File: src/rtl/scr_base_l3_bk_pkg.sv
// Shared types and constants for the L3 bank tag-pipe compare stage.
// Holds the result payload carried by the output and skid registers, and the replacement LFSR.
package scr_base_l3_bk_pkg;

    localparam int unsigned L3_LFSR_W    = 16;
    localparam logic [15:0] L3_LFSR_SEED = 16'hACE1;
    // Taps 16,14,13,11 counted from the shift-out end (bits 0,2,3,5).
    localparam logic [15:0] L3_LFSR_TAPS = 16'h002D;

    // Payload field widths cover the largest supported configuration.
    localparam int unsigned L3_RES_ID_W  = 16;
    localparam int unsigned L3_RES_IDX_W = 32;
    localparam int unsigned L3_RES_WAY_W = 5;

    typedef struct packed {
        logic [L3_RES_ID_W-1:0]  id;
        logic [L3_RES_IDX_W-1:0] idx;
        logic                    hit;
        logic [L3_RES_WAY_W-1:0] hit_way;
        logic                    multihit;
        logic                    victim_vld;
        logic [L3_RES_WAY_W-1:0] victim_way;
        logic                    victim_inv;
    } l3_tp_cmp_res_t;

    function automatic logic [L3_LFSR_W-1:0] l3_lfsr_next(input logic [L3_LFSR_W-1:0] s);
        logic fb;
        fb = ^(s & L3_LFSR_TAPS);
        return {fb, s[L3_LFSR_W-1:1]};
    endfunction

endpackage

File: src/rtl/scr_base_l3_bk_tp_vsel.sv
// Combinational victim selector: lowest enabled invalid way first,
// otherwise the first enabled way at or above the start point, wrapping.
module scr_base_l3_bk_tp_vsel #(
    parameter int unsigned WAYS  = 8,
    parameter int unsigned WAY_W = $clog2(WAYS)
) (
    input  logic [WAYS-1:0]  way_en,
    input  logic [WAYS-1:0]  way_vld,
    input  logic [WAY_W-1:0] start,
    output logic             victim_vld_c,
    output logic [WAY_W-1:0] victim_way_c,
    output logic             victim_inv_c
);

    logic             inv_found;
    logic [WAY_W-1:0] inv_way;
    logic             rot_found;
    logic [WAY_W-1:0] rot_way;
    logic [WAY_W-1:0] cand;

    always_comb begin
        inv_found = 1'b0;
        inv_way   = '0;
        rot_found = 1'b0;
        rot_way   = '0;
        cand      = '0;
        for (int w = 0; w < WAYS; w++) begin
            if (!inv_found && way_en[w] && !way_vld[w]) begin
                inv_found = 1'b1;
                inv_way   = WAY_W'(w);
            end
        end
        // WAYS is a power of two, so the index add wraps on its own.
        for (int k = 0; k < WAYS; k++) begin
            cand = start + WAY_W'(k);
            if (!rot_found && way_en[cand]) begin
                rot_found = 1'b1;
                rot_way   = cand;
            end
        end
    end

    always_comb begin
        victim_vld_c = |way_en;
        victim_way_c = '0;
        victim_inv_c = 1'b0;
        if (inv_found) begin
            victim_way_c = inv_way;
            victim_inv_c = 1'b1;
        end else if (rot_found) begin
            victim_way_c = rot_way;
        end
    end

endmodule

File: src/rtl/scr_base_l3_bk_tp_cmp.sv
// L3 bank tag-pipe compare stage: hit/way/multi-hit and victim selection,
// registered through an output register plus one-entry skid, with hit/miss counters.
module scr_base_l3_bk_tp_cmp
    import scr_base_l3_bk_pkg::*;
#(
    parameter int unsigned WAYS  = 8,
    parameter int unsigned TAG_W = 24,
    parameter int unsigned IDX_W = 10,
    parameter int unsigned ID_W  = 6,
    parameter int unsigned CNT_W = 16
) (
    input  logic                     rst_n,
    input  logic                     clk,
    input  logic                     in_vld,
    output logic                     in_rdy,
    input  logic [ID_W-1:0]          in_id,
    input  logic [IDX_W-1:0]         in_idx,
    input  logic [TAG_W-1:0]         in_tag,
    input  logic [WAYS-1:0]          in_way_vld,
    input  logic [WAYS*TAG_W-1:0]    in_way_tag,
    input  logic [WAYS-1:0]          cfg_way_en,
    output logic                     out_vld,
    input  logic                     out_rdy,
    output logic [ID_W-1:0]          out_id,
    output logic [IDX_W-1:0]         out_idx,
    output logic                     out_hit,
    output logic [$clog2(WAYS)-1:0]  out_hit_way,
    output logic                     out_multihit,
    output logic                     out_victim_vld,
    output logic [$clog2(WAYS)-1:0]  out_victim_way,
    output logic                     out_victim_inv,
    input  logic                     stat_clr,
    output logic [CNT_W-1:0]         stat_hit_cnt,
    output logic [CNT_W-1:0]         stat_miss_cnt
);

    localparam int unsigned WAY_W = $clog2(WAYS);

    logic [WAYS-1:0]      match;
    logic                 hit_c;
    logic [WAY_W-1:0]     hit_way_c;
    logic                 multihit_c;
    logic                 found;
    logic                 vic_vld_c;
    logic [WAY_W-1:0]     vic_way_c;
    logic                 vic_inv_c;
    l3_tp_cmp_res_t       res_c;

    l3_tp_cmp_res_t       res_q, res_n;
    l3_tp_cmp_res_t       skid_q, skid_n;
    logic                 out_vld_q, out_vld_n;
    logic                 skid_full_q, skid_full_n;
    logic                 in_rdy_q;
    logic [L3_LFSR_W-1:0] lfsr_q;
    logic [CNT_W-1:0]     hit_cnt_q, hit_cnt_n;
    logic [CNT_W-1:0]     miss_cnt_q, miss_cnt_n;
    logic                 accept;

    assign accept = in_vld & in_rdy_q;

    // Tag compare over all ways; the way-enable mask only restricts victims.
    always_comb begin
        match      = '0;
        hit_way_c  = '0;
        multihit_c = 1'b0;
        found      = 1'b0;
        for (int w = 0; w < WAYS; w++) begin
            match[w] = in_way_vld[w] & (in_way_tag[w*TAG_W +: TAG_W] == in_tag);
        end
        for (int w = 0; w < WAYS; w++) begin
            if (match[w]) begin
                if (found) begin
                    multihit_c = 1'b1;
                end else begin
                    hit_way_c = WAY_W'(w);
                end
                found = 1'b1;
            end
        end
        hit_c = |match;
    end

    scr_base_l3_bk_tp_vsel #(
        .WAYS  (WAYS),
        .WAY_W (WAY_W)
    ) u_vsel (
        .way_en       (cfg_way_en),
        .way_vld      (in_way_vld),
        .start        (lfsr_q[WAY_W-1:0]),
        .victim_vld_c (vic_vld_c),
        .victim_way_c (vic_way_c),
        .victim_inv_c (vic_inv_c)
    );

    always_comb begin
        res_c            = '0;
        res_c.id         = L3_RES_ID_W'(in_id);
        res_c.idx        = L3_RES_IDX_W'(in_idx);
        res_c.hit        = hit_c;
        res_c.hit_way    = L3_RES_WAY_W'(hit_way_c);
        res_c.multihit   = multihit_c;
        res_c.victim_vld = vic_vld_c;
        res_c.victim_way = L3_RES_WAY_W'(vic_way_c);
        res_c.victim_inv = vic_inv_c;
    end

    // Output/skid next state: skid only fills while the output is stalled.
    always_comb begin
        res_n       = res_q;
        skid_n      = skid_q;
        out_vld_n   = out_vld_q;
        skid_full_n = skid_full_q;
        if (out_vld_q && out_rdy) begin
            if (skid_full_q) begin
                res_n       = skid_q;
                skid_full_n = 1'b0;
            end else if (accept) begin
                res_n = res_c;
            end else begin
                out_vld_n = 1'b0;
            end
        end else if (!out_vld_q) begin
            if (accept) begin
                res_n     = res_c;
                out_vld_n = 1'b1;
            end
        end else if (accept) begin
            skid_n      = res_c;
            skid_full_n = 1'b1;
        end
    end

    // Saturating statistics; clear wins over a same-cycle increment.
    always_comb begin
        hit_cnt_n  = hit_cnt_q;
        miss_cnt_n = miss_cnt_q;
        if (stat_clr) begin
            hit_cnt_n  = '0;
            miss_cnt_n = '0;
        end else if (accept) begin
            if (hit_c) begin
                if (hit_cnt_q != '1) hit_cnt_n = hit_cnt_q + CNT_W'(1);
            end else begin
                if (miss_cnt_q != '1) miss_cnt_n = miss_cnt_q + CNT_W'(1);
            end
        end
    end

    always_ff @(posedge clk or negedge rst_n) begin
        if (!rst_n) begin
            res_q       <= '0;
            skid_q      <= '0;
            out_vld_q   <= 1'b0;
            skid_full_q <= 1'b0;
            in_rdy_q    <= 1'b1;
            lfsr_q      <= L3_LFSR_SEED;
            hit_cnt_q   <= '0;
            miss_cnt_q  <= '0;
        end else begin
            res_q       <= res_n;
            skid_q      <= skid_n;
            out_vld_q   <= out_vld_n;
            skid_full_q <= skid_full_n;
            in_rdy_q    <= !skid_full_n;
            if (accept) lfsr_q <= l3_lfsr_next(lfsr_q);
            hit_cnt_q   <= hit_cnt_n;
            miss_cnt_q  <= miss_cnt_n;
        end
    end

    assign in_rdy         = in_rdy_q;
    assign out_vld        = out_vld_q;
    assign out_id         = res_q.id[ID_W-1:0];
    assign out_idx        = res_q.idx[IDX_W-1:0];
    assign out_hit        = res_q.hit;
    assign out_hit_way    = res_q.hit_way[WAY_W-1:0];
    assign out_multihit   = res_q.multihit;
    assign out_victim_vld = res_q.victim_vld;
    assign out_victim_way = res_q.victim_way[WAY_W-1:0];
    assign out_victim_inv = res_q.victim_inv;
    assign stat_hit_cnt   = hit_cnt_q;
    assign stat_miss_cnt  = miss_cnt_q;

endmodule

File: config.mk
export PLATFORM = ihp-sg13g2
export DESIGN_NAME = scr_base_l3_bk_tp_cmp
export DESIGN_NICKNAME = d
export VERILOG_FILES = /design/src/rtl/scr_base_l3_bk_pkg.sv /design/src/rtl/scr_base_l3_bk_tp_vsel.sv /design/src/rtl/scr_base_l3_bk_tp_cmp.sv
export SDC_FILE = /design/constraint.sdc
export NUM_CORES = 1
export LEC_CHECK = 0
export BUFFER_PORTS_ARGS = -buffer_cell sg13g2_buf_2
export CORE_MARGIN = 35
export CORE_UTILIZATION = 40
export DETAILED_ROUTE_END_ITERATION = 8
export HOLD_SLACK_MARGIN = 0.12
export PLACE_DENSITY = 0.7
export REMOVE_ABC_BUFFERS = 1
export SLEW_MARGIN = 25
export SYNTH_ARGS = -nofsm -noshare
export SYNTH_HDL_FRONTEND = slang
export SYNTH_SLANG_ARGS = --single-unit
File: constraint.sdc
create_clock -name clk -period 1.8 [get_ports clk]
set_input_delay 0.36 -clock clk [delete_from_list [all_inputs] [get_ports clk]]
set_output_delay 0.36 -clock clk [all_outputs]
set_load 0.01 [all_outputs]
==> report_table.html, run 1 <==
<table>
<tr><th>Metric</th><th>Value</th></tr>
<tr><th colspan="2">GRT</th></tr>
<tr><td>Largest net degree at the start of global routing</td><td>17</td></tr>
<tr><td>Overall Global Routing Usage</td><td>9.08%</td></tr>
<tr><td>Wire length of the first global-routing pass</td><td>69,000 microns</td></tr>
<tr><td>Vias in the first global route</td><td>8,705</td></tr>
<tr><td>GRT Residual Overflow</td><td>0</td></tr>
<tr><td>Number of antenna violations at the first check in global routing</td><td>0</td></tr>
<tr><th colspan="2">Synthesis</th></tr>
<tr><td>Yosys Warn Count</td><td>1</td></tr>
<tr><td>Number of unique standard cell types used by synthesis</td><td>36</td></tr>
<tr><td>Synthesized area</td><td>0.0150 sq mm</td></tr>
<tr><td>Syn_area_per_cell</td><td>15.8 sq um</td></tr>
<tr><td>Seq/Total Area, Yosys</td><td>33.6%</td></tr>
<tr><td>Synthesized instance count</td><td>952</td></tr>
<tr><td>Yosys reg bits</td><td>103</td></tr>
<tr><th colspan="2">STA</th></tr>
<tr><td>Max-slew violation count</td><td>0</td></tr>
<tr><td>Final period demand of the worst path</td><td>1.75 ns</td></tr>
<tr><td>Final hold violations</td><td>0</td></tr>
<tr><td>Worst clock skew</td><td>0.00813 ns</td></tr>
<tr><td>Unrepaired setup endpoints after global routing</td><td>true</td></tr>
<tr><td>Max-fanout violation count</td><td>1</td></tr>
<tr><td>Worst max-slew margin expressed relative to the limit</td><td>87.0%</td></tr>
<tr><td>Setup Viol. Count Final</td><td>0</td></tr>
<tr><td>Max Freq</td><td>572 MHz</td></tr>
<tr><td>Tcrit/Tclk final</td><td>97.1%</td></tr>
<tr><td>Measured slew at the worst slew-check pin</td><td>0.325 ns</td></tr>
<tr><td>Smallest setup slack after layout</td><td>0.0528 ns</td></tr>
<tr><th colspan="2">Detailed routing</th></tr>
<tr><td>Antenna-violating nets left</td><td>0</td></tr>
<tr><td>Detailed-routed wire length on Metal3</td><td>24,400 microns</td></tr>
<tr><td>Final wirelength</td><td>49,700 microns</td></tr>
<tr><td>Routed length per placed instance</td><td>35.4 microns</td></tr>
<tr><td>Routed length on Metal2</td><td>22,600 microns</td></tr>
<tr><td>Total via count in the routed design</td><td>8,512</td></tr>
<tr><td>Sum of Metal4 wire segment lengths after detailed routing</td><td>2590 microns</td></tr>
<tr><td>Remaining design rule violation count</td><td>0</td></tr>
<tr><td>Vias per inst</td><td>6.06</td></tr>
<tr><td>Drt initial violations</td><td>548</td></tr>
<tr><td>Drt pass-1 iters</td><td>4</td></tr>
<tr><th colspan="2">Outcome</th></tr>
<tr><td>Violated checks</td><td>max-fanout violations</td></tr>
<tr><td>Result of the run</td><td>finished, violations left</td></tr>
<tr><th colspan="2">Clock tree</th></tr>
<tr><td>H-tree lvl count</td><td>4</td></tr>
<tr><td>Total CTS buffers</td><td>17</td></tr>
<tr><td>Latest clock arrival within the worst-skew pair</td><td>0.30 ns</td></tr>
<tr><td>Buffer depth of the longest clock path</td><td>2</td></tr>
<tr><td>Clock sinks</td><td>103</td></tr>
<tr><td>CTS Root Cell</td><td>buf_8</td></tr>
<tr><td>Clock transition at the registers of the reported paths</td><td>0.03 ns</td></tr>
<tr><td>CTS tree</td><td>done</td></tr>
<tr><th colspan="2">Run</th></tr>
<tr><td>Max-cap violation count</td><td>0</td></tr>
<tr><th colspan="2">Floorplan</th></tr>
<tr><td>Die span in y</td><td>264 microns</td></tr>
<tr><td>Number of well-tap cells placed</td><td>0</td></tr>
<tr><td>Io pins</td><td>313</td></tr>
<tr><td>Number of placement rows</td><td>50</td></tr>
<tr><td>Chip width</td><td>264 microns</td></tr>
<tr><td>Core Region</td><td>0.0366 sq mm</td></tr>
<tr><td>DIE AREA</td><td>0.0696 sq mm</td></tr>
<tr><td>Initial Util</td><td>41.1%</td></tr>
<tr><th colspan="2">Setup path</th></tr>
<tr><td>Critical register-to-register path endpoint</td><td>out_victim_way[0]$_DFFE_PN0P_</td></tr>
<tr><td>Class of the most critical setup path</td><td>in2reg</td></tr>
<tr><td>Type of element launching the critical path</td><td>input port</td></tr>
<tr><td>Register-to-register setup slack</td><td>0.12 ns</td></tr>
<tr><td>Required @ worst endpoint</td><td>1.98 ns</td></tr>
<tr><td>FF-to-FF path depth</td><td>9</td></tr>
<tr><td>Arrival @ worst endpoint</td><td>1.93 ns</td></tr>
<tr><td>Crit Reg-Reg Startpoint</td><td>lfsr_q[2]$_DFFE_PN0P_</td></tr>
<tr><td>Critical path endpoint category</td><td>flop</td></tr>
<tr><td>Worst Setup EP</td><td>stat_hit_cnt[7]$_DFFE_PN0P_</td></tr>
<tr><td>Largest fanout on the critical path</td><td>5</td></tr>
<tr><td>Crit path from</td><td>in_tag[22]</td></tr>
<tr><th colspan="2">Final layout</th></tr>
<tr><td>Area added between synthesis and finish</td><td>29.3%</td></tr>
<tr><td>Final-layout fill cell count</td><td>2,084</td></tr>
<tr><td>Number of nets in the final layout</td><td>1,651</td></tr>
<tr><td>Ratio of cells with drive above 1 in the final layout</td><td>28.4%</td></tr>
<tr><td>Count of inserted antenna diode cells</td><td>0</td></tr>
<tr><th colspan="2">Placed design</th></tr>
<tr><td>Worst slack at placement</td><td>-0.349 ns</td></tr>
<tr><td>Routability cong.</td><td>0.643</td></tr>
<tr><td>Port Buf Inserts</td><td>312</td></tr>
<tr><td>Hpwl dp</td><td>43,100 microns</td></tr>
<tr><th colspan="2">Pwr</th></tr>
<tr><td>Worst VDD drop</td><td>9.89 mV</td></tr>
<tr><td>Combinational Power Share</td><td>32.1%</td></tr>
<tr><td>Share of power burned in registers</td><td>46.2%</td></tr>
<tr><td>Proportion of total power due to net switching</td><td>25.8%</td></tr>
<tr><td>Leakage Power</td><td>1200 nW</td></tr>
<tr><td>Power density over the cells</td><td>476 mW/mm^2</td></tr>
<tr><td>Design Power</td><td>0.00925 W</td></tr>
<tr><td>Total internal power</td><td>0.00686 W</td></tr>
<tr><td>Net switching power figure</td><td>0.00239 W</td></tr>
<tr><td>Part of the total power dissipated in the clock network</td><td>21.7%</td></tr>
<tr><th colspan="2">Hold path</th></tr>
<tr><td>Hold/Removal Path Class</td><td>in2reg</td></tr>
</table>
## cells in the mapped netlist, drive strengths merged
cell type	instances	area, sq um
nand2b	22	200
a21oi	43	390
nor2	51	374
and2	8	72.6
nand3b	4	50.8
a22oi	32	347
nand2	70	515
nand4	42	457
a21o	1	12.7
a221oi	3	43.5
dfrbpq	103	5050
or2	3	27.2
or3	11	140
o21ai	71	644
buf	84	1100
inv	31	171
nor2b	25	227
nor4	28	337
nand3	20	181
mux2	53	962
nor3	24	232
and4	6	87.1
xor2	74	1070
xnor2	119	1730
and3	5	63.5
mux4	12	457
or4	7	102
## metal layers
metal	vias up	GRT usage, %	part of all wire (%)
Metal1	4297	-	-
Metal2	3931	20.1	46
Metal5	-	0	0.10
Metal3	280	15.9	49
Metal4	4	0.755	5.2
## cell type report
cell class / count / area [sq um] / share of cell area (%)
clock inverter: 9 / 49.0 / 0.252
timing repair buffer: 511 / 4620 / 23.7
inverter: 31 / 171 / 0.877
sequential: 103 / 5050 / 26.0
clock buffer: 17 / 749 / 3.85
multi-input combinational: 734 / 8810 / 45.3
## cells in the final DEF (no fill, tap or decap), types with 39 or more instances in the layout
master    count
xor2_1       74
mux2_1       53
buf_2       340
nor2_1       49
buf_1       150
xnor2_1     119
o21ai_1      71
nand4_1      42
inv_1        39
a21oi_1      43
nand2_1      68
dfrbpq_1    100
## timing repair
| action | CTS | global route |
|---|---|---|
| endpoints found under the setup margin | 7 | 26 |
| pin swaps | 0 | 17 |
| hold buffers | 0 | 0 |
| setup buffers | 0 | 7 |
| gates resized for setup | 0 | 27 |
| hold endpoints to repair | 0 | 0 |
## cells by family after synthesis
family | Yosys count | share of synthesized area, %
AOI/OAI and AO/OA | 150 | 9.56
xor gates and xnor gates | 193 | 18.6
buffers and inverters | 115 | 8.43
DFF | 103 | 33.6
muxes | 65 | 9.43
and+or+nand+nor | 326 | 20.4
## stage by stage
step / util, % / area (sq um) / hold WS (ns) / instances / TNS (ns)
finish: 53.2 / 19400 / 0.250 / 1405 / 0
global route: 53.2 / 19400 / 0.230 / 1405 / -0.175
CTS: 52.5 / 19200 / 0.237 / 1398 / 0
detailed placement: 50.3 / 18400 / 0.262 / 1373 / -9.76
global placement: 50.3 / 18400 / 0.253 / 1373 / -9.18
floorplan: - / 13900 / 0.247 / 868 / -19.90
## state kept, by name (all words and copies together) (netlist names), 3 cells and up
register,cells
out_idx,10
out_id,6
out_hit_way,3
stat_hit_cnt,16
stat_miss_cnt,16
skid_q,26
lfsr_q,16
out_victim_way,3
## power by group through the flow
stage | Combinational [W] | Clock [W] | Sequential (W)
after floorplan | 0.00166 | 0 | 0.00438
final | 0.00297 | 0.00201 | 0.00427
after detailed placement | 0.00295 | 0 | 0.00429
after CTS | 0.00297 | 0.00205 | 0.00427
after global placement | 0.00291 | 0 | 0.00427
after global routing | 0.00325 | 0.00213 | 0.00432
## how the worst min path moves through the flow
stage,from,end,slack (ns),depth (start not counted)
4_1_cts,out_rdy,in_rdy$_DFF_PN1_,0.24,2
3_3_place_gp,lfsr_q[13]$_DFFE_PN1P_,lfsr_q[12]$_DFFE_PN0P_,0.25,1
5_1_grt,in_idx[4],skid_q[18]$_DFFE_PN0P_,0.23,2
2_1_floorplan,lfsr_q[15]$_DFFE_PN1P_,lfsr_q[14]$_DFFE_PN0P_,0.25,1
6_report,out_rdy,in_rdy$_DFF_PN1_,0.25,2
3_5_place_dp,lfsr_q[13]$_DFFE_PN1P_,lfsr_q[12]$_DFFE_PN0P_,0.26,1
## critical path, cell delays in order
cell     delay (ns)
buf_2          0.13
buf_1          0.11
xnor2_1        0.11
nand4_1        0.18
nor3_2         0.10
nand4_1        0.19
buf_2          0.13
nand4_1        0.08
o21ai_1        0.14
buf_1          0.10
nor3_1         0.10
mux2_1         0.18
Note: power is estimated with default switching activity, not from simulation.
==> inputs of run 2 (changes only) <==
CORE_ASPECT_RATIO = 0.6   (was not set)
SETUP_SLACK_MARGIN = 0.5   (was not set)
==> run 2 against run 1 <==
Effect of this change: the flow now finishes without violations; sequential share of layout area is 1.7 points lower; clock skew is 0.0025 ns lower; sequential cell count stayed put; first-iteration DRC count is 9.1% higher; critical endpoint is now stat_miss_cnt[7]$_DFFE_PN0P_.
==> report_table.html, run 2 (synthesis gave the netlist of run 1 again) <==
<table>
<tr><th>Metric</th><th>Value</th></tr>
<tr><th colspan="2">Pwr</th></tr>
<tr><td>Leakage Power</td><td>1110 nW (was 1200 nW)</td></tr>
<tr><td>Worst VDD drop</td><td>12.1 mV (was 9.89 mV)</td></tr>
<tr><td>Net switching power figure</td><td>0.00260 W (was 0.00239 W)</td></tr>
<tr><td>Share of power burned in registers</td><td>44.1% (was 46.2%)</td></tr>
<tr><td>Design Power</td><td>0.00968 W (was 0.00925 W)</td></tr>
<tr><td>Power density over the cells</td><td>466 mW/mm^2 (was 476 mW/mm^2)</td></tr>
<tr><td>Part of the total power dissipated in the clock network</td><td>21.4% (was 21.7%)</td></tr>
<tr><td>Proportion of total power due to net switching</td><td>26.8% (was 25.8%)</td></tr>
<tr><td>Combinational Power Share</td><td>34.5% (was 32.1%)</td></tr>
<tr><td>Total internal power</td><td>0.00708 W (was 0.00686 W)</td></tr>
<tr><th colspan="2">Floorplan</th></tr>
<tr><td>DIE AREA</td><td>0.0705 sq mm (was 0.0696 sq mm)</td></tr>
<tr><td>Io pins</td><td>313 (unchanged)</td></tr>
<tr><td>Core Region</td><td>0.0359 sq mm (was 0.0366 sq mm)</td></tr>
<tr><td>Number of placement rows</td><td>38 (was 50)</td></tr>
<tr><td>Die span in y</td><td>220 microns (was 264 microns)</td></tr>
<tr><td>Initial Util</td><td>41.9% (was 41.1%)</td></tr>
<tr><td>Number of well-tap cells placed</td><td>0 (unchanged)</td></tr>
<tr><td>Chip width</td><td>320 microns (was 264 microns)</td></tr>
<tr><th colspan="2">Setup path</th></tr>
<tr><td>Slowest cell on the critical path</td><td>nand4_1 (unchanged)</td></tr>
<tr><td>List of cells traversed by the critical path</td><td>buf_2, xnor2_1, nand4_1, buf_2, nor4_2, nand4_1, buf_2, buf_8, and4_1, nand3_1, buf_8, buf_1, nor3_2, mux2_1 (was buf_2, buf_1, xnor2_1, nand4_1, nor3_2, nand4_1, buf_2, nand4_1, o21ai_1, buf_1, nor3_1, mux2_1)</td></tr>
<tr><td>Class of the most critical setup path</td><td>in2reg (unchanged)</td></tr>
<tr><td>Crit path max-delay family</td><td>simple AND/OR/NAND/NOR gates (unchanged)</td></tr>
<tr><td>Arrival @ worst endpoint</td><td>1.94 ns (was 1.93 ns)</td></tr>
<tr><td>Largest fanout on the critical path</td><td>8 (was 5)</td></tr>
<tr><td>Delay of the slowest cell on the worst path</td><td>0.25 ns (was 0.19 ns)</td></tr>
<tr><td>Type of element launching the critical path</td><td>input port (unchanged)</td></tr>
<tr><td>Most used cell, CP</td><td>buf_2 (was nand4_1)</td></tr>
<tr><td>Worst Path Buf+Inv</td><td>6 (was 4)</td></tr>
<tr><td>Required @ worst endpoint</td><td>1.97 ns (was 1.98 ns)</td></tr>
<tr><td>Critical path endpoint category</td><td>flop (unchanged)</td></tr>
<tr><th colspan="2">Detailed routing</th></tr>
<tr><td>Drt initial violations</td><td>598 (was 548)</td></tr>
<tr><td>Total via count in the routed design</td><td>8,854 (was 8,512)</td></tr>
<tr><td>Drt pass-1 iters</td><td>5 (was 4)</td></tr>
<tr><td>Remaining design rule violation count</td><td>0 (unchanged)</td></tr>
<tr><td>Routed length per placed instance</td><td>37.6 microns (was 35.4 microns)</td></tr>
<tr><td>Vias per inst</td><td>6.14 (was 6.06)</td></tr>
<tr><td>Final wirelength</td><td>54,200 microns (was 49,700 microns)</td></tr>
<tr><td>Antenna-violating nets left</td><td>0 (unchanged)</td></tr>
<tr><th colspan="2">GRT</th></tr>
<tr><td>Largest net degree at the start of global routing</td><td>9 (was 17)</td></tr>
<tr><td>GRT Residual Overflow</td><td>0 (unchanged)</td></tr>
<tr><td>Overall Global Routing Usage</td><td>9.57% (was 9.08%)</td></tr>
<tr><td>Number of antenna violations at the first check in global routing</td><td>0 (unchanged)</td></tr>
<tr><td>Wire length of the first global-routing pass</td><td>75,100 microns (was 69,000 microns)</td></tr>
<tr><td>Vias in the first global route</td><td>9,209 (was 8,705)</td></tr>
<tr><th colspan="2">Final layout</th></tr>
<tr><td>Non-filler cells in the finished layout</td><td>1,442 (was 1,405)</td></tr>
<tr><td>Ratio of cells with drive above 1 in the final layout</td><td>32.5% (was 28.4%)</td></tr>
<tr><td>Number of nets in the final layout</td><td>1,690 (was 1,651)</td></tr>
<tr><td>Commonest cells after routing, fill and taps aside</td><td>buf_2, buf_1, xnor2_1, dfrbpq_1, xor2_1 (unchanged)</td></tr>
<tr><td>Max FFs per register</td><td>26 (unchanged)</td></tr>
<tr><td>Count of inserted antenna diode cells</td><td>0 (unchanged)</td></tr>
<tr><td>Most common cell after layout, fill and taps aside</td><td>buf_2 (unchanged)</td></tr>
<tr><td>Area added between synthesis and finish</td><td>38.2% (was 29.3%)</td></tr>
<tr><td>Register ranked first by flip-flop count</td><td>skid_q (unchanged)</td></tr>
<tr><th colspan="2">STA</th></tr>
<tr><td>Max-slew violation count</td><td>0 (unchanged)</td></tr>
<tr><td>Max Freq</td><td>565 MHz (was 572 MHz)</td></tr>
<tr><td>Tcrit/Tclk final</td><td>98.3% (was 97.1%)</td></tr>
<tr><td>Final hold violations</td><td>0 (unchanged)</td></tr>
<tr><td>Worst clock skew</td><td>0.00558 ns (was 0.00813 ns)</td></tr>
<tr><td>Max-fanout violation count</td><td>0 (was 1)</td></tr>
<tr><td>Final period demand of the worst path</td><td>1.77 ns (was 1.75 ns)</td></tr>
<tr><td>Setup Viol. Count Final</td><td>0 (unchanged)</td></tr>
<tr><td>Measured slew at the worst slew-check pin</td><td>0.298 ns (was 0.325 ns)</td></tr>
<tr><td>Unrepaired setup endpoints after global routing</td><td>true (unchanged)</td></tr>
<tr><td>Worst max-slew margin expressed relative to the limit</td><td>88.1% (was 87.0%)</td></tr>
<tr><th colspan="2">Clock tree</th></tr>
<tr><td>Latest clock arrival within the worst-skew pair</td><td>0.28 ns (was 0.30 ns)</td></tr>
<tr><td>Buffer depth of the longest clock path</td><td>3 (was 2)</td></tr>
<tr><td>H-tree lvl count</td><td>4 (unchanged)</td></tr>
<tr><td>Hold buffer count at CTS</td><td>0 (unchanged)</td></tr>
<tr><td>CTS Root Cell</td><td>buf_8 (unchanged)</td></tr>
<tr><td>Total CTS buffers</td><td>25 (was 17)</td></tr>
<tr><td>Clock transition at the registers of the reported paths</td><td>0.03 ns (about the same)</td></tr>
<tr><td>Clock sinks</td><td>103 (unchanged)</td></tr>
<tr><td>CTS tree</td><td>done (unchanged)</td></tr>
<tr><th colspan="2">Placed design</th></tr>
<tr><td>Hpwl dp</td><td>45,400 microns (was 43,100 microns)</td></tr>
<tr><td>Post-Place Cells</td><td>1,373 (unchanged)</td></tr>
<tr><td>Port Buf Inserts</td><td>312 (unchanged)</td></tr>
<tr><td>Routability cong.</td><td>0.593 (was 0.643)</td></tr>
<tr><th colspan="2">Hold path</th></tr>
<tr><td>Hold/Removal Path Class</td><td>in2reg (unchanged)</td></tr>
<tr><th colspan="2">Outcome</th></tr>
<tr><td>Result of the run</td><td>completed (was finished, violations left)</td></tr>
<tr><th colspan="2">Run</th></tr>
<tr><td>Max-cap violation count</td><td>0 (unchanged)</td></tr>
</table>
-- run 2: layer usage --
| metal | global-route usage (%) | wire length [microns] | vias up |
|---|---|---|---|
| Metal5 | 0 | 50 | - |
| Metal4 | 0.540 | 2320 | 2 |
| Metal3 | 16.2 | 24500 | 309 |
| Metal2 | 22.2 | 27400 | 4174 |
| Metal1 | - | - | 4369 |
-- run 2: worst register-to-register path, delay by kind of cell (launching register included) --
family,cells,stage delay [ns]
muxes,1,0.18
and+or+nand+nor,7,1.00
DFF,1,0.24
buffers and inverters,1,0.16
-- run 2: per-stage QoR --
step	utilization, %	setup WS (ns)	instance area [sq um]	setup TNS [ns]	hold WS, ns
6_report	57.9	0.0300	20800	0	0.260
3_5_place_dp	51.4	-0.387	18500	-12.78	0.260
5_1_grt	57.9	-0.0454	20800	-0.155	0.261
4_1_cts	56.8	0.148	20400	0	0.246
3_3_place_gp	51.4	-0.417	18500	-14.35	0.262
2_1_floorplan	-	-0.605	13900	-19.90	0.247
-- run 2: path summary, 6_finish.rpt --
check	start	end	slack, ns	cells past startpoint
setup / recovery	in_way_tag[20]	stat_miss_cnt[7]$_DFFE_PN0P_	0.03	14
min in group asynchronous	rst_n	out_idx[5]$_DFFE_PN0P_	0.48	2
max in group asynchronous	rst_n	stat_hit_cnt[0]$_DFFE_PN0P_	0.95	3
hold reg to reg	lfsr_q[13]$_DFFE_PN1P_	lfsr_q[12]$_DFFE_PN0P_	0.27	1
setup reg to reg	stat_miss_cnt[1]$_DFFE_PN0P_	stat_miss_cnt[13]$_DFFE_PN0P_	0.09	9
hold / removal	out_rdy	in_rdy$_DFF_PN1_	0.26	2
-- run 2: repair_timing --
| item | in CTS | in global routing |
|---|---|---|
| gates cloned | 0 | 0 |
| endpoints found under the setup margin | 49 | 61 |
| gates resized for setup | 113 | 38 |
| pin swaps | 75 | 40 |
| setup buffers | 26 | 11 |
-- run 2: final cells by class --
type                            instances  area (sq um)
Fill cell                            1944         15100
Multi-Input combinational cell        734          8990
Timing Repair Buffer                  542          5770
Sequential cell                       103          5050
Clock buffer                           25           764
Inverter                               31           172
Clock inverter                          7          38.1
-- run 2: power groups by stage --
stage | Combinational (W) | Clock [W] | Sequential, W
floorplan | 0.00166 | 0 | 0.00438
global placement | 0.00296 | 0 | 0.00427
detailed placement | 0.00301 | 0 | 0.00429
CTS | 0.00317 | 0.00208 | 0.00427
global route | 0.00358 | 0.00219 | 0.00433
finish | 0.00333 | 0.00207 | 0.00427
==> inputs of run 3 (changes only) <==
GPL_TIMING_DRIVEN = 0   (was not set)
==> run 3 against run 2 <==
Effect of this change: the flow now finishes with violations (negative setup slack); setup slack got worse by 0.34 ns; worst hold slack improved by 0.0063 ns; die area did not move.
==> report_table.html, run 3 (synthesis gave the netlist of run 1 again) <==
<table>
<tr><th>Metric</th><th>Value</th></tr>
<tr><th colspan="2">STA</th></tr>
<tr><td>Worst max-slew margin expressed relative to the limit</td><td>85.3% (was 88.1%)</td></tr>
<tr><td>Unrepaired setup endpoints after global routing</td><td>true (unchanged)</td></tr>
<tr><td>Setup Viol. Count Final</td><td>40 (was 0)</td></tr>
<tr><td>Tcrit/Tclk final</td><td>117% (was 98.3%)</td></tr>
<tr><td>Max-fanout violation count</td><td>0 (unchanged)</td></tr>
<tr><td>Smallest setup slack after layout</td><td>-0.306 ns (was 0.0300 ns)</td></tr>
<tr><td>Max-slew violation count</td><td>0 (unchanged)</td></tr>
<tr><td>Measured slew at the worst slew-check pin</td><td>0.367 ns (was 0.298 ns)</td></tr>
<tr><td>Final period demand of the worst path</td><td>2.11 ns (was 1.77 ns)</td></tr>
<tr><td>Worst clock skew</td><td>0.00435 ns (was 0.00558 ns)</td></tr>
<tr><td>Min Hold Slack</td><td>0.267 ns (was 0.260 ns)</td></tr>
<tr><td>Setup TNS after final layout</td><td>-4.86 ns (was 0 ns)</td></tr>
<tr><td>Max Freq</td><td>475 MHz (was 565 MHz)</td></tr>
<tr><td>Final hold violations</td><td>0 (unchanged)</td></tr>
<tr><th colspan="2">Final layout</th></tr>
<tr><td>Non-filler cells in the finished layout</td><td>1,413 (was 1,442)</td></tr>
<tr><td>Commonest cells after routing, fill and taps aside</td><td>buf_2, buf_1, xnor2_1, dfrbpq_1, xor2_1 (unchanged)</td></tr>
<tr><td>Max FFs per register</td><td>26 (unchanged)</td></tr>
<tr><td>Ratio of cells with drive above 1 in the final layout</td><td>33.1% (was 32.5%)</td></tr>
<tr><td>Most common cell after layout, fill and taps aside</td><td>buf_2 (unchanged)</td></tr>
<tr><td>Number of nets in the final layout</td><td>1,661 (was 1,690)</td></tr>
<tr><td>Area of all placed cells without fillers</td><td>0.0206 sq mm (was 0.0208 sq mm)</td></tr>
<tr><td>Register ranked first by flip-flop count</td><td>skid_q (unchanged)</td></tr>
<tr><td>Count of inserted antenna diode cells</td><td>0 (unchanged)</td></tr>
<tr><td>Area added between synthesis and finish</td><td>36.8% (was 38.2%)</td></tr>
<tr><th colspan="2">Floorplan</th></tr>
<tr><td>Io pins</td><td>313 (unchanged)</td></tr>
<tr><td>Core Region</td><td>0.0359 sq mm (unchanged)</td></tr>
<tr><td>Initial Util</td><td>41.9% (unchanged)</td></tr>
<tr><td>Die span in y</td><td>220 microns (unchanged)</td></tr>
<tr><td>Number of well-tap cells placed</td><td>0 (unchanged)</td></tr>
<tr><td>DIE AREA</td><td>0.0705 sq mm (unchanged)</td></tr>
<tr><td>Chip width</td><td>320 microns (unchanged)</td></tr>
<tr><td>Number of placement rows</td><td>38 (unchanged)</td></tr>
<tr><th colspan="2">Setup path</th></tr>
<tr><td>Most used cell, CP</td><td>buf_1 (was buf_2)</td></tr>
<tr><td>Slowest cell on the critical path</td><td>nand4_1 (unchanged)</td></tr>
<tr><td>Worst Path Buf+Inv</td><td>13 (was 6)</td></tr>
<tr><td>Arrival @ worst endpoint</td><td>2.26 ns (was 1.94 ns)</td></tr>
<tr><td>Class of the most critical setup path</td><td>in2reg (unchanged)</td></tr>
<tr><td>Delay of the slowest cell on the worst path</td><td>0.34 ns (was 0.25 ns)</td></tr>
<tr><td>List of cells traversed by the critical path</td><td>buf_16, buf_16, xnor2_1, nand4_1, nor4_2, buf_1, buf_1, buf_1, buf_1, buf_1, buf_1, buf_1, buf_1, buf_1, buf_1, buf_2, a22oi_1, o21ai_1, a21oi_1 (was buf_2, xnor2_1, nand4_1, buf_2, nor4_2, nand4_1, buf_2, buf_8, and4_1, nand3_1, buf_8, buf_1, nor3_2, mux2_1)</td></tr>
<tr><td>Type of element launching the critical path</td><td>input port (unchanged)</td></tr>
<tr><td>Critical path endpoint category</td><td>flop (unchanged)</td></tr>
<tr><td>Required @ worst endpoint</td><td>1.95 ns (was 1.97 ns)</td></tr>
<tr><td>Crit path max-delay family</td><td>buffers and inverters (was simple AND/OR/NAND/NOR gates)</td></tr>
<tr><td>Largest fanout on the critical path</td><td>2 (was 8)</td></tr>
<tr><th colspan="2">Placed design</th></tr>
<tr><td>Worst slack at placement</td><td>-1.22 ns (was -0.387 ns)</td></tr>
<tr><td>Post-Place Cells</td><td>1,268 (was 1,373)</td></tr>
<tr><td>Hpwl dp</td><td>44,600 microns (was 45,400 microns)</td></tr>
<tr><td>Cell area after placement</td><td>0.0174 sq mm (was 0.0185 sq mm)</td></tr>
<tr><td>Routability cong.</td><td>0.581 (was 0.593)</td></tr>
<tr><td>Port Buf Inserts</td><td>312 (unchanged)</td></tr>
<tr><th colspan="2">Detailed routing</th></tr>
<tr><td>Remaining design rule violation count</td><td>0 (unchanged)</td></tr>
<tr><td>Total via count in the routed design</td><td>8,875 (was 8,854)</td></tr>
<tr><td>Final wirelength</td><td>55,600 microns (was 54,200 microns)</td></tr>
<tr><td>Drt pass-1 iters</td><td>5 (unchanged)</td></tr>
<tr><td>Drt initial violations</td><td>690 (was 598)</td></tr>
<tr><td>Antenna-violating nets left</td><td>0 (unchanged)</td></tr>
<tr><td>Vias per inst</td><td>6.28 (was 6.14)</td></tr>
<tr><td>Routed length per placed instance</td><td>39.3 microns (was 37.6 microns)</td></tr>
<tr><th colspan="2">Pwr</th></tr>
<tr><td>Leakage Power</td><td>1130 nW (was 1110 nW)</td></tr>
<tr><td>Power density over the cells</td><td>480 mW/mm^2 (was 466 mW/mm^2)</td></tr>
<tr><td>Worst VDD drop</td><td>7.74 mV (was 12.1 mV)</td></tr>
<tr><th colspan="2">Clock tree</th></tr>
<tr><td>Clock transition at the registers of the reported paths</td><td>0.03 ns (about the same)</td></tr>
<tr><td>CTS tree</td><td>done (unchanged)</td></tr>
<tr><td>H-tree lvl count</td><td>4 (unchanged)</td></tr>
<tr><td>Clock sinks</td><td>103 (unchanged)</td></tr>
<tr><td>CTS Root Cell</td><td>buf_8 (unchanged)</td></tr>
<tr><td>Buffer depth of the longest clock path</td><td>3 (unchanged)</td></tr>
<tr><td>Total CTS buffers</td><td>25 (unchanged)</td></tr>
<tr><td>Latest clock arrival within the worst-skew pair</td><td>0.28 ns (about the same)</td></tr>
<tr><th colspan="2">Run</th></tr>
<tr><td>Max-cap violation count</td><td>0 (unchanged)</td></tr>
<tr><th colspan="2">GRT</th></tr>
<tr><td>Wire length of the first global-routing pass</td><td>75,400 microns (was 75,100 microns)</td></tr>
<tr><td>Largest net degree at the start of global routing</td><td>9 (unchanged)</td></tr>
<tr><td>GRT Residual Overflow</td><td>0 (unchanged)</td></tr>
<tr><td>Vias in the first global route</td><td>8,844 (was 9,209)</td></tr>
<tr><td>Overall Global Routing Usage</td><td>9.66% (was 9.57%)</td></tr>
<tr><td>Number of antenna violations at the first check in global routing</td><td>0 (unchanged)</td></tr>
<tr><th colspan="2">Outcome</th></tr>
<tr><td>Result of the run</td><td>finished, violations left (was completed)</td></tr>
<tr><td>Violated checks</td><td>negative setup slack</td></tr>
<tr><th colspan="2">Hold path</th></tr>
<tr><td>Hold/Removal Path Class</td><td>in2reg (unchanged)</td></tr>
</table>
==> run 3: layout make-up <==
cell class | instances | area [sq um]
fill | 1922 | 15300
multi-input combinational | 734 | 8980
timing repair buffer | 513 | 5580
sequential | 103 | 5050
clock buffer | 25 | 764
inverter | 31 | 176
clock inverter | 7 | 38.1
==> run 3: final timing paths <==
| path | start | end | slack, ns | cells after the start |
|---|---|---|---|---|
| worst max-delay path | in_tag[21] | skid_q[8]$_DFFE_PN0P_ | -0.31 | 19 |
| worst min-delay path | out_rdy | skid_full_q$_DFF_PN0_ | 0.27 | 2 |
| worst max register to register | stat_hit_cnt[2]$_DFFE_PN0P_ | stat_hit_cnt[0]$_DFFE_PN0P_ | 0.01 | 12 |
| worst min register to register | lfsr_q[13]$_DFFE_PN1P_ | lfsr_q[12]$_DFFE_PN0P_ | 0.27 | 1 |
| max in group asynchronous | rst_n | out_id[4]$_DFFE_PN0P_ | 0.61 | 6 |
| min in group asynchronous | rst_n | stat_miss_cnt[9]$_DFFE_PN0P_ | 0.41 | 2 |
==> run 3: timing repair <==
action	CTS	global route
setup buffers	94	19
hold buffers	0	0
pin swaps	79	30
gates resized for setup	192	28
endpoints found under the setup margin	100	92
hold endpoints to repair	0	0
==> run 3: per-stage QoR <==
step,utilization (%),total power [W]
floorplan,-,0.00603
global placement,46.7,0.00700
detailed placement,48.5,0.00717
CTS,56.5,0.00968
global route,57.3,0.0103
finish,57.3,0.00988
==> run 3: layer usage <==
layer	part of all wire (%)	routed length, microns	vias to the layer above	track usage [%]
Metal5	0.32	176	-	0
Metal2	51	28300	4190	23.0
Metal4	4.6	2550	15	0.438
Metal1	-	-	4306	-
Metal3	44	24500	364	16.0
==> run 3: report_power, final <==
part	internal (W)	total (W)	switching, W
Sequential	0.00401	0.00423	0.000225
Combinational	0.00187	0.00359	0.00172
Clock	0.00135	0.00206	0.000708
Total	0.00722	0.00988	0.00265
